### src/rtl/rounder_scheduler.sv
// Round-robin scheduler that time-shares one rounder between NCH requesters.
// It picks one requester per cycle and drives the rounder input. Each result
// comes back one cycle later, tagged with the channel it came from. While a
// result waits for the consumer, no new sample is issued, because the rounder
// holds its output as long as DIN_CE is low.
module rounder_scheduler #(
  parameter int NCH        = 4,
  parameter int DIN_WIDTH  = 12,
  parameter int DOUT_WIDTH = 10,
  localparam int CW        = (NCH > 1) ? $clog2(NCH) : 1
) (
  input  logic                     CLK,
  input  logic                     RST,
  input  logic                     EN,
  input  logic [NCH*DIN_WIDTH-1:0] REQ_DATA,
  input  logic [NCH-1:0]           REQ_VALID,
  output logic [NCH-1:0]           REQ_READY,
  output logic [DIN_WIDTH-1:0]     RND_DIN,
  output logic                     RND_CE,
  input  logic [DOUT_WIDTH-1:0]    RND_DOUT,
  output logic [DOUT_WIDTH-1:0]    RES_DATA,
  output logic [CW-1:0]            RES_CH,
  output logic                     RES_VALID,
  input  logic                     RES_READY,
  output logic                     BUSY
);

  typedef enum logic [1:0] {
    IDLE   = 2'd0,
    ACTIVE = 2'd1,
    DRAIN  = 2'd2
  } state_t;

  state_t          state;
  state_t          state_next;
  logic [CW-1:0]   ptr;
  logic [CW-1:0]   grant;
  logic [CW-1:0]   cand;
  logic            any_valid;
  logic            issue;
  logic            res_valid;
  logic [CW-1:0]   res_ch;

  // Adds an offset to a channel index, wrapping at NCH (works for non-power-of-2 NCH).
  function automatic logic [CW-1:0] wrap_add(input logic [CW-1:0] base, input int offset);
    int sum;
    sum = int'(base) + offset;
    if (sum >= NCH) sum = sum - NCH;
    return CW'(sum);
  endfunction

  // Pick the first valid channel starting at ptr; lower offsets win, so scan high to low.
  always_comb begin
    grant     = '0;
    cand      = '0;
    any_valid = |REQ_VALID;
    for (int k = NCH - 1; k >= 0; k--) begin
      cand = wrap_add(ptr, k);
      if (REQ_VALID[cand]) grant = cand;
    end
  end

  // Issue only when running, enabled, something is requested and the result slot frees up.
  always_comb begin
    issue     = !RST && (state == ACTIVE) && EN && any_valid && (!res_valid || RES_READY);
    REQ_READY = issue ? (NCH'(1) << grant) : '0;
    RND_CE    = issue;
    RND_DIN   = '0;
    for (int i = 0; i < NCH; i++) begin
      if (any_valid && (grant == CW'(i))) RND_DIN = REQ_DATA[i*DIN_WIDTH +: DIN_WIDTH];
    end
  end

  // State register.
  always_ff @(posedge CLK) begin
    if (RST) state <= IDLE;
    else     state <= state_next;
  end

  // Next-state logic: DRAIN lets a pending result leave before stopping.
  always_comb begin
    state_next = state;
    case (state)
      IDLE: begin
        if (EN) state_next = ACTIVE;
      end
      ACTIVE: begin
        if (!EN) state_next = res_valid ? DRAIN : IDLE;
      end
      DRAIN: begin
        if (res_valid && RES_READY) state_next = IDLE;
      end
      default: state_next = IDLE;
    endcase
  end

  // Pointer, result tag and result-valid flag; a new issue overrides a consumed result.
  always_ff @(posedge CLK) begin
    if (RST) begin
      ptr       <= '0;
      res_ch    <= '0;
      res_valid <= 1'b0;
    end else if (issue) begin
      ptr       <= wrap_add(grant, 1);
      res_ch    <= grant;
      res_valid <= 1'b1;
    end else if (RES_READY) begin
      res_valid <= 1'b0;
    end
  end

  assign RES_DATA  = RND_DOUT;
  assign RES_CH    = res_ch;
  assign RES_VALID = res_valid;
  assign BUSY      = (state != IDLE);

endmodule

### config.mk
export PLATFORM = ihp-sg13g2
export DESIGN_NAME = rounder_scheduler
export DESIGN_NICKNAME = d
export VERILOG_FILES = /design/src/rtl/rounder_scheduler.sv
export SDC_FILE = /design/constraint.sdc
export NUM_CORES = 1
export LEC_CHECK = 0
export BUFFER_PORTS_ARGS = -buffer_cell sg13g2_buf_2
export CELL_PAD_IN_SITES_DETAIL_PLACEMENT = 1
export CELL_PAD_IN_SITES_GLOBAL_PLACEMENT = 1
export CORE_MARGIN = 18
export CORE_UTILIZATION = 22
export CTS_CLUSTER_DIAMETER = 120
export CTS_CLUSTER_SIZE = 6
export DETAILED_ROUTE_END_ITERATION = 8
export PLACE_DENSITY = 0.87
export SETUP_SLACK_MARGIN = 0.5
export SLEW_MARGIN = 40
export SYNTH_ARGS = -nofsm -noshare
export SYNTH_HDL_FRONTEND = slang
export SYNTH_SLANG_ARGS = --single-unit
### constraint.sdc
create_clock -name CLK -period 1.19 [get_ports CLK]
set_input_delay 0.1785 -clock CLK [delete_from_list [all_inputs] [get_ports CLK]]
set_output_delay 0.1785 -clock CLK [all_outputs]
set_load 0.1 [all_outputs]
==> results of run 1 <==
layer usage:
metal / vias up / track usage, % / part of all wire, %
Metal5: - / 0 / 0
Metal4: 0 / 0.0341 / 2.1
Metal3: 25 / 9.24 / 37
Metal1: 721 / - / -
Metal2: 725 / 20.4 / 61
per-stage QoR:
step	total power [uW]	util (%)	TNS (ns)	hold slack [ns]	area, um^2
2_1_floorplan	719	-	-4.67	0.231	1570
3_3_place_gp	1050	48.0	-3.05	0.284	3110
3_5_place_dp	1060	48.0	-3.81	0.294	3110
4_1_cts	1250	52.2	-4.75	0.155	3380
5_1_grt	1340	55.4	-7.98	0.215	3590
6_report	1290	55.4	-6.31	0.214	3590
critical path, cell delays in order, from the launching register on:
cell	delay (ns)
dfrbpq_2	0.21
nor2b_1	0.12
buf_1	0.12
a21oi_1	0.06
a221oi_1	0.21
buf_2	0.16
buf_8	0.09
nand3_1	0.09
nand3_1	0.13
buf_16	0.12
path summary, 6_finish.rpt:
path | from | endpoint | slack, ns | depth (start not counted)
min reg2reg | RES_CH[0] | RES_CH[0] | 0.33 | 2
min | RST | state[0] | 0.21 | 3
max reg2reg | ptr[1] | RES_CH[0] | -0.11 | 10
max | ptr[0] | RND_DIN[6] | -0.47 | 9
area by class of cell:
cell class | instances | area share (%)
clock inverters | 1 | 0.152
inverters | 11 | 2.63
tie cells | 7 | 1.41
clock buffers | 3 | 1.21
multi-input cells | 99 | 27.5
repair buffers | 132 | 57.3
flip-flops and latches | 7 | 9.80
power by group through the flow:
stage          logic [uW]  registers (uW)  clock network (uW)
3_5_place_dp          729             336                   0
2_1_floorplan         378             341                   0
6_report              788             334                 168
3_3_place_gp          713             335                   0
5_1_grt               818             335                 184
4_1_cts               755             333                 157
state kept, by name (all words and copies together), names as in the netlist:
register	flops
RES_CH	2
ptr	2
state	2
RES_VALID	1
layout by cell type (no fill, tap or decap), drive strengths merged, types with 6 or more instances in the layout:
cell type  instances
buf              135
nand3             24
nand2             18
a22oi             13
inv               12
tiehi              7
o21ai              7
dfrbpq             7
a221oi             6
a21oi              6
logic make-up after synthesis:
group | count (synthesis)
buffers and inverters | 28
AO/OA/AOI/OAI | 32
other | 1
flip-flops | 7
AND/OR/NAND/NOR | 67
what timing repair did:
item | in CTS | in global routing
resized for setup | 24 | 19
hold buffers | 0 | 0
pin swaps | 9 | 10
setup buffers | 5 | 9
endpoints found under the setup margin | 26 | 26
gates cloned | 0 | 0
==> out/qor.csv, run 1 <==
metric,value,unit
max_cap_viol_count,0,
h-tree-depth,1,
overflow,0,
vdd_drop_max,0.00448,V
grt_start_max_net_pins,9,
postSynthAreaPerCell,11.0,um^2
wl_metal2,4.87,mm
p_switching,481,uW
synth_compound_gate_area_share,23.3,%
yosysMostFrequentCell,nand3_1,
post_route_cells_drive_above_1_share,48.5,%
failed_checks,negative setup slack,
hold_class,input pin to register,
dieArea,14000,um^2
wl_metal4,168,um
synthMuxAreaShare,0,%
fin_nets,327,
power_frac_seq,25.9,%
drv_slew,0,
wl,7.97,mm
ys_warn_count,1,
syn_inst,135,
ys_ff_latch,7,
num_antenna_cells,0,
hpwlAfterDp,5.75,mm
ios,97,
metal3_length,2.93,mm
die_y,118,um
crit_type,register to output pin,
cts.path.max_buffers,2,
coreArea,6480,um^2
ys_top_cells_by_count,"nand3_1 (24), nand2_1 (18), buf_1 (14)",
clock_sinks,7,
max_slew_margin,90.7,%
yosysSeqAreaShare,23.1,%
multi_input_area,987,um^2
worst_pin_slew,0.233,ns
die_w,118,um
dp_slack,-0.299,ns
numPortBuffers,76,
place_congestion,0.596,
grt_pass1_wl,10.9,mm
yosys.area.top_type_share,23.1,%
clk_pin_slew,0.04,ns
initial_utilization,22.9,%
fin_cells,260,
antenna_found_initial,0,
switching_share,37.3,%
synth_comb_area_leader,simple AND/OR/NAND/NOR gates,
p_per_area,359,nW/um^2
synthTopCellsByArea,"dfrbpq_1 (23%), nand3_1 (15%), a22oi_1 (9.5%), nand2_1 (8.8%), buf_1 (6.8%)",
num_rows,21,
cts_tree,done,
routed_via_density,5.66,
drc,0,
synth_cell_types,24,
synth_largest_area_cell,dfrbpq_1,
cts_inserted_buffers,3,
place_inst,242,
seqCellArea,352,um^2
synth_area,1490,um^2
skew,0.00502,ns
fmax,0.601,GHz
clk-insertion-delay-late,0.17,ns
fin_crit_sh,140,%
p_int,809,uW
rsz0062_at_grt,true,
hold_viol_final,0,
setup_viol,19,
leakage,0.198,uW
grt_usage,7.05,%
pwr-share-clk,13.0,%
cp_max_fo,5,
status,finished with violations,
min_period,1.66,ns
timing.final.ws_setup,-0.473,ns
area_delta_synth_final,142,%
cp-end-kind,output pin,
start_kind,register,
antenna_left,0,
synth_xor_area_share,0,%
fill_cells,463,
arrival,1.48,ns
grt_pass1_vias,1504,
clockRootBuffer,buf_4,
combPwrFrac,61.1,%
ys.flop_type,dfrbpq_1,
synth-simple-area-share,39.2,%
drt_iter0_markers,93,
vias,1471,
post_drt_wl_per_cell,30.6,um
n_tap_cell,0,
drt_pass1_iterations,4,
crit_required,1.01,ns
drv_fanout,0,
No activity file was read; power rests on OpenSTA's default activity.
==> run 2, diff against run 1 <==
--- a/config.mk
+++ b/config.mk
@@ -5,15 +5,15 @@
 export SDC_FILE = /design/constraint.sdc
 export NUM_CORES = 1
 export LEC_CHECK = 0
-export BUFFER_PORTS_ARGS = -buffer_cell sg13g2_buf_2
 export CELL_PAD_IN_SITES_DETAIL_PLACEMENT = 1
 export CELL_PAD_IN_SITES_GLOBAL_PLACEMENT = 1
 export CORE_MARGIN = 18
-export CORE_UTILIZATION = 22
+export CORE_UTILIZATION = 36
 export CTS_CLUSTER_DIAMETER = 120
 export CTS_CLUSTER_SIZE = 6
 export DETAILED_ROUTE_END_ITERATION = 8
-export PLACE_DENSITY = 0.87
+export DONT_BUFFER_PORTS = 1
+export PLACE_DENSITY_LB_ADDON = 0.1
 export SETUP_SLACK_MARGIN = 0.5
 export SLEW_MARGIN = 40
 export SYNTH_ARGS = -nofsm -noshare
==> out/qor.csv, run 2 (same netlist as run 1, synthesis figures left out) <==
metric,value,unit
status,finished with violations,
failed_checks,negative setup slack,
drv_fanout,0,
hold_class,input pin to register,
leakage,0.0950,uW
hpwlAfterDp,4.68,mm
r2r-start,ptr[1],
initial_utilization,38.5,%
crit_type,register to output pin,
skew,0.00314,ns
pwr-share-clk,11.1,%
max_cap_viol_count,0,
start_kind,register,
hold_buffers,0,
drv_slew,0,
die_w,100,um
hold_depth,1,
rr_worst_depth,9,
clock_sinks,7,
drc,0,
layout_commonest_cell,nand3_1,
final_area,2360,um^2
switching_share,41.0,%
cp-end-kind,output pin,
coreArea,3860,um^2
fin_tns_setup,-4.10,ns
clk_pin_slew,0.05,ns
antenna_left,0,
cts_tree,done,
num_antenna_cells,0,
worstHoldStart,RST,
area_delta_synth_final,59.0,%
antenna_found_initial,0,
fin_crit_sh,127,%
cts_inserted_buffers,3,
multi_input_area,996,um^2
power_frac_seq,33.9,%
wl,5.79,mm
grt_pass1_wl,8.53,mm
dieArea,10000,um^2
cp_max_fo,6,
clockRootBuffer,buf_2,
rsz0062_at_grt,true,
vias,1161,
drt_pass1_iterations,4,
p_per_area,416,nW/um^2
n_tap_cell,0,
drt_iter0_markers,66,
fill_cells,283,
timing.rr.end,RES_CH[0],
timing.final.ws_setup,-0.327,ns
p_int,579,uW
arrival,1.34,ns
vdd_drop_max,0.00383,V
overflow,0,
fin_nets,251,
setup_viol,17,
worst_pin_slew,0.217,ns
max_slew_margin,91.3,%
clk-insertion-delay-late,0.15,ns
fmax,0.659,GHz
p_switching,403,uW
grt_start_max_net_pins,9,
num_rows,16,
placed_area,2070,um^2
hold_viol_final,0,
h-tree-depth,1,
numPortBuffers,0,
grt_pass1_vias,1182,
dp_slack,-0.174,ns
routed_via_density,6.31,
ios,97,
seqCellArea,350,um^2
whs_endpoint,RES_CH[0],
post_route_cells_drive_above_1_share,34.2,%
rrSetupSlack,0,ns
combPwrFrac,55.0,%
layout_common_cells,"nand3_1 (24), buf_8 (22), buf_1 (21)",
die_y,100,um
place_congestion,0.622,
grt_usage,7.95,%
min_period,1.52,ns
cts.path.max_buffers,2,
post_drt_wl_per_cell,31.5,um
crit_required,1.01,ns
## run 2: area by class of cell
cell class | instances | area share (%)
Timing Repair Buffer | 56 | 35.6
Sequential cell | 7 | 14.8
Multi-Input combinational cell | 99 | 42.2
Tie cell | 7 | 2.15
Inverter | 11 | 3.84
Clock buffer | 3 | 1.15
Clock inverter | 1 | 0.230
## run 2: repair_timing
| action | 4_1_cts | 5_1_grt |
|---|---|---|
| endpoints found under the setup margin | 27 | 25 |
| setup buffers | 9 | 5 |
| resized for setup | 17 | 12 |
| pin swaps | 12 | 17 |
## run 2: stage by stage
step / util [%] / instances / total power (uW) / hold slack (ns)
2_1_floorplan: - / 141 / 719 / 0.231
3_3_place_gp: 53.6 / 166 / 831 / 0.234
3_5_place_dp: 53.6 / 166 / 840 / 0.236
4_1_cts: 58.4 / 179 / 969 / 0.0759
5_1_grt: 61.2 / 184 / 1020 / 0.0684
6_report: 61.2 / 184 / 982 / 0.0764
## run 2: metal layers
layer | global-route usage, % | vias up | part of all wire (%) | wire length [um]
Metal1 | - | 568 | - | -
Metal2 | 20.4 | 561 | 54 | 3110
Metal3 | 12.1 | 32 | 43 | 2510
Metal4 | 0.448 | 0 | 3.0 | 176
Metal5 | 0 | - | 0 | 0
## run 2: how the worst max path moves through the flow
stage | start | end | slack [ns] | depth (start not counted)
6_report | ptr[1] | RND_DIN[1] | -0.33 | 9
5_1_grt | ptr[1] | RND_DIN[1] | -0.45 | 9
4_1_cts | ptr[1] | RND_DIN[3] | -0.30 | 8
3_5_place_dp | ptr[0] | RND_DIN[3] | -0.17 | 7
3_3_place_gp | ptr[0] | RND_DIN[3] | -0.09 | 7
2_1_floorplan | ptr[1] | RND_DIN[0] | -0.39 | 7
## run 2: power by group through the flow
| stage | registers (uW) | logic (uW) | clock network [uW] |
|---|---|---|---|
| 6_report | 333 | 541 | 109 |
| 2_1_floorplan | 341 | 378 | 0 |
| 3_5_place_dp | 335 | 505 | 0 |
| 5_1_grt | 333 | 564 | 120 |
| 4_1_cts | 332 | 524 | 113 |
| 3_3_place_gp | 334 | 497 | 0 |
## run 2: worst max-delay path, stage by stage, from the launching register on
cell      delay (ns)
dfrbpq_2        0.21
buf_8           0.09
inv_8           0.02
a221oi_1        0.18
a221oi_1        0.18
buf_1           0.11
buf_1           0.07
nand3_1         0.05
nand3_1         0.12
buf_8           0.14
==> run 3, diff against run 2 <==
--- a/config.mk
+++ b/config.mk
@@ -13,6 +13,7 @@
 export CTS_CLUSTER_SIZE = 6
 export DETAILED_ROUTE_END_ITERATION = 8
 export DONT_BUFFER_PORTS = 1
+export GPL_TIMING_DRIVEN = 0
 export PLACE_DENSITY_LB_ADDON = 0.1
 export SETUP_SLACK_MARGIN = 0.5
 export SLEW_MARGIN = 40
==> out/qor.csv, run 3 (same netlist as run 1, synthesis figures left out) <==
metric,value,unit
crit_end,RND_DIN[2],
failed_checks,negative setup slack,
vdd_drop_max,0.00240,V
cts_tree,done,
max_cap_viol_count,0,
max_slew_margin,65.3,%
routed.top_layer,Metal4,
grt_usage,8.14,%
metal3_length,2.76,mm
crit_required,1.01,ns
dieArea,10000,um^2
p_per_area,438,nW/um^2
clock_sinks,7,
drt_iter0_markers,64,
post_route_cells_drive_above_1_share,29.2,%
place_congestion,0.609,
post_drt_wl_per_cell,33.7,um
place_inst,148,
skew,0.00371,ns
grt_start_max_net_pins,9,
routed_via_density,6.58,
leakage,0.103,uW
hold_class,input pin to register,
fill_cells,299,
num_antenna_cells,0,
r2r-start,ptr[1],
hpwlAfterDp,4.50,mm
area_delta_synth_final,43.8,%
wl_metal2,3.00,mm
final_area,2140,um^2
start_kind,register,
antenna_left,0,
n_tap_cell,0,
rr_worst_depth,16,
die_w,100,um
min_period,1.97,ns
crit_type,register to output pin,
initial_utilization,38.5,%
clockRootBuffer,buf_2,
numPortBuffers,0,
setup_viol,18,
hold_viol_final,0,
vias,1171,
num_rows,16,
placed_area,1620,um^2
clk_pin_slew,0.05,ns
drt_pass1_iterations,4,
grt_pass1_vias,1217,
rrSetupSlack,-0.38,ns
ios,97,
timing.final.ws_setup,-0.784,ns
fmax,0.507,GHz
wl,6.01,mm
drv_fanout,0,
worst_pin_slew,0.870,ns
fin_nets,245,
h-tree-depth,1,
layout_commonest_cell,nand3_1,
cp-end-kind,output pin,
antenna_found_initial,0,
fin_crit_sh,166,%
grt_pass1_wl,8.65,mm
startpoint,ptr[1],
timing.rr.end,RES_CH[1],
wl_metal4,248,um
drc,0,
layout_common_cells,"nand3_1 (24), buf_1 (23), buf_2 (21)",
cts_inserted_buffers,3,
overflow,0,
drv_slew,0,
fin_cells,178,
clk-insertion-delay-late,0.15,ns
cts.path.max_buffers,2,
arrival,1.80,ns
die_y,100,um
coreArea,3860,um^2
power,936,uW
status,finished with violations,
cp_max_fo,8,
rsz0062_at_grt,true,
==> run 3: changes by cell type in the layout (fill, tap and decap cells not counted), sizes merged <==
| cell | delta |
|---|---|
| buf | -6 |
==> run 3: per-layer routing <==
layer   vias to the layer above  GRT usage [%]
Metal1                      554              -
Metal2                      568           19.9
Metal3                       49           12.8
Metal4                        0          0.846
Metal5                        -              0
==> run 3: final cells by class <==
cell class                 count  area [um^2]  area share, %
buffer                        17          169           7.89
clock buffer                   3         27.2           1.27
clock inverter                 1         5.44          0.255
inverter                      11          109           5.09
multi-input combinational     99          973           45.5
sequential                     7          352           16.5
tie                            7         50.8           2.38
timing repair buffer          33          452           21.1
==> run 3: where the power goes <==
part           internal (uW)  switching [uW]
Combinational            109             379
Clock                   52.3            56.5
Sequential               327            12.4
==> run 3: what timing repair did <==
item	4_1_cts	5_1_grt
gates resized for setup	38	15
pin swaps	17	9
endpoints found under the setup margin	32	30
hold buffers	0	0
setup buffers	17	9
==> run 3: worst min path at each step <==
stage,from,to,slack (ns),cells past startpoint
floorplan,RST,RES_CH[0],0.23,1
global placement,RST,RES_CH[0],0.24,1
detailed placement,RST,RES_CH[1],0.24,1
CTS,RST,RES_CH[0],0.07,1
global route,RST,RES_CH[0],0.06,1
finish,RST,RES_CH[0],0.07,1
==> run 3: metrics by stage <==
| stage | util [%] | hold slack (ns) | setup slack, ns | TNS [ns] |
|---|---|---|---|---|
| floorplan | - | 0.231 | -0.385 | -4.67 |
| global route | 55.4 | 0.0647 | -0.897 | -14.54 |
| global placement | 40.7 | 0.235 | -0.556 | -6.85 |
| finish | 55.4 | 0.0701 | -0.784 | -12.47 |
| CTS | 52.6 | 0.0704 | -0.755 | -11.61 |
| detailed placement | 42.0 | 0.239 | -0.867 | -11.14 |
==> run 3: worst max-delay path, cell delays in order, from the launching register on <==
cell	delay, ns
dfrbpq_2	0.20
buf_8	0.07
buf_16	0.07
inv_8	0.02
buf_1	0.06
a221oi_1	0.14
nor2_1	0.11
buf_1	0.11
buf_2	0.12
nand2_1	0.06
nand3_1	0.69
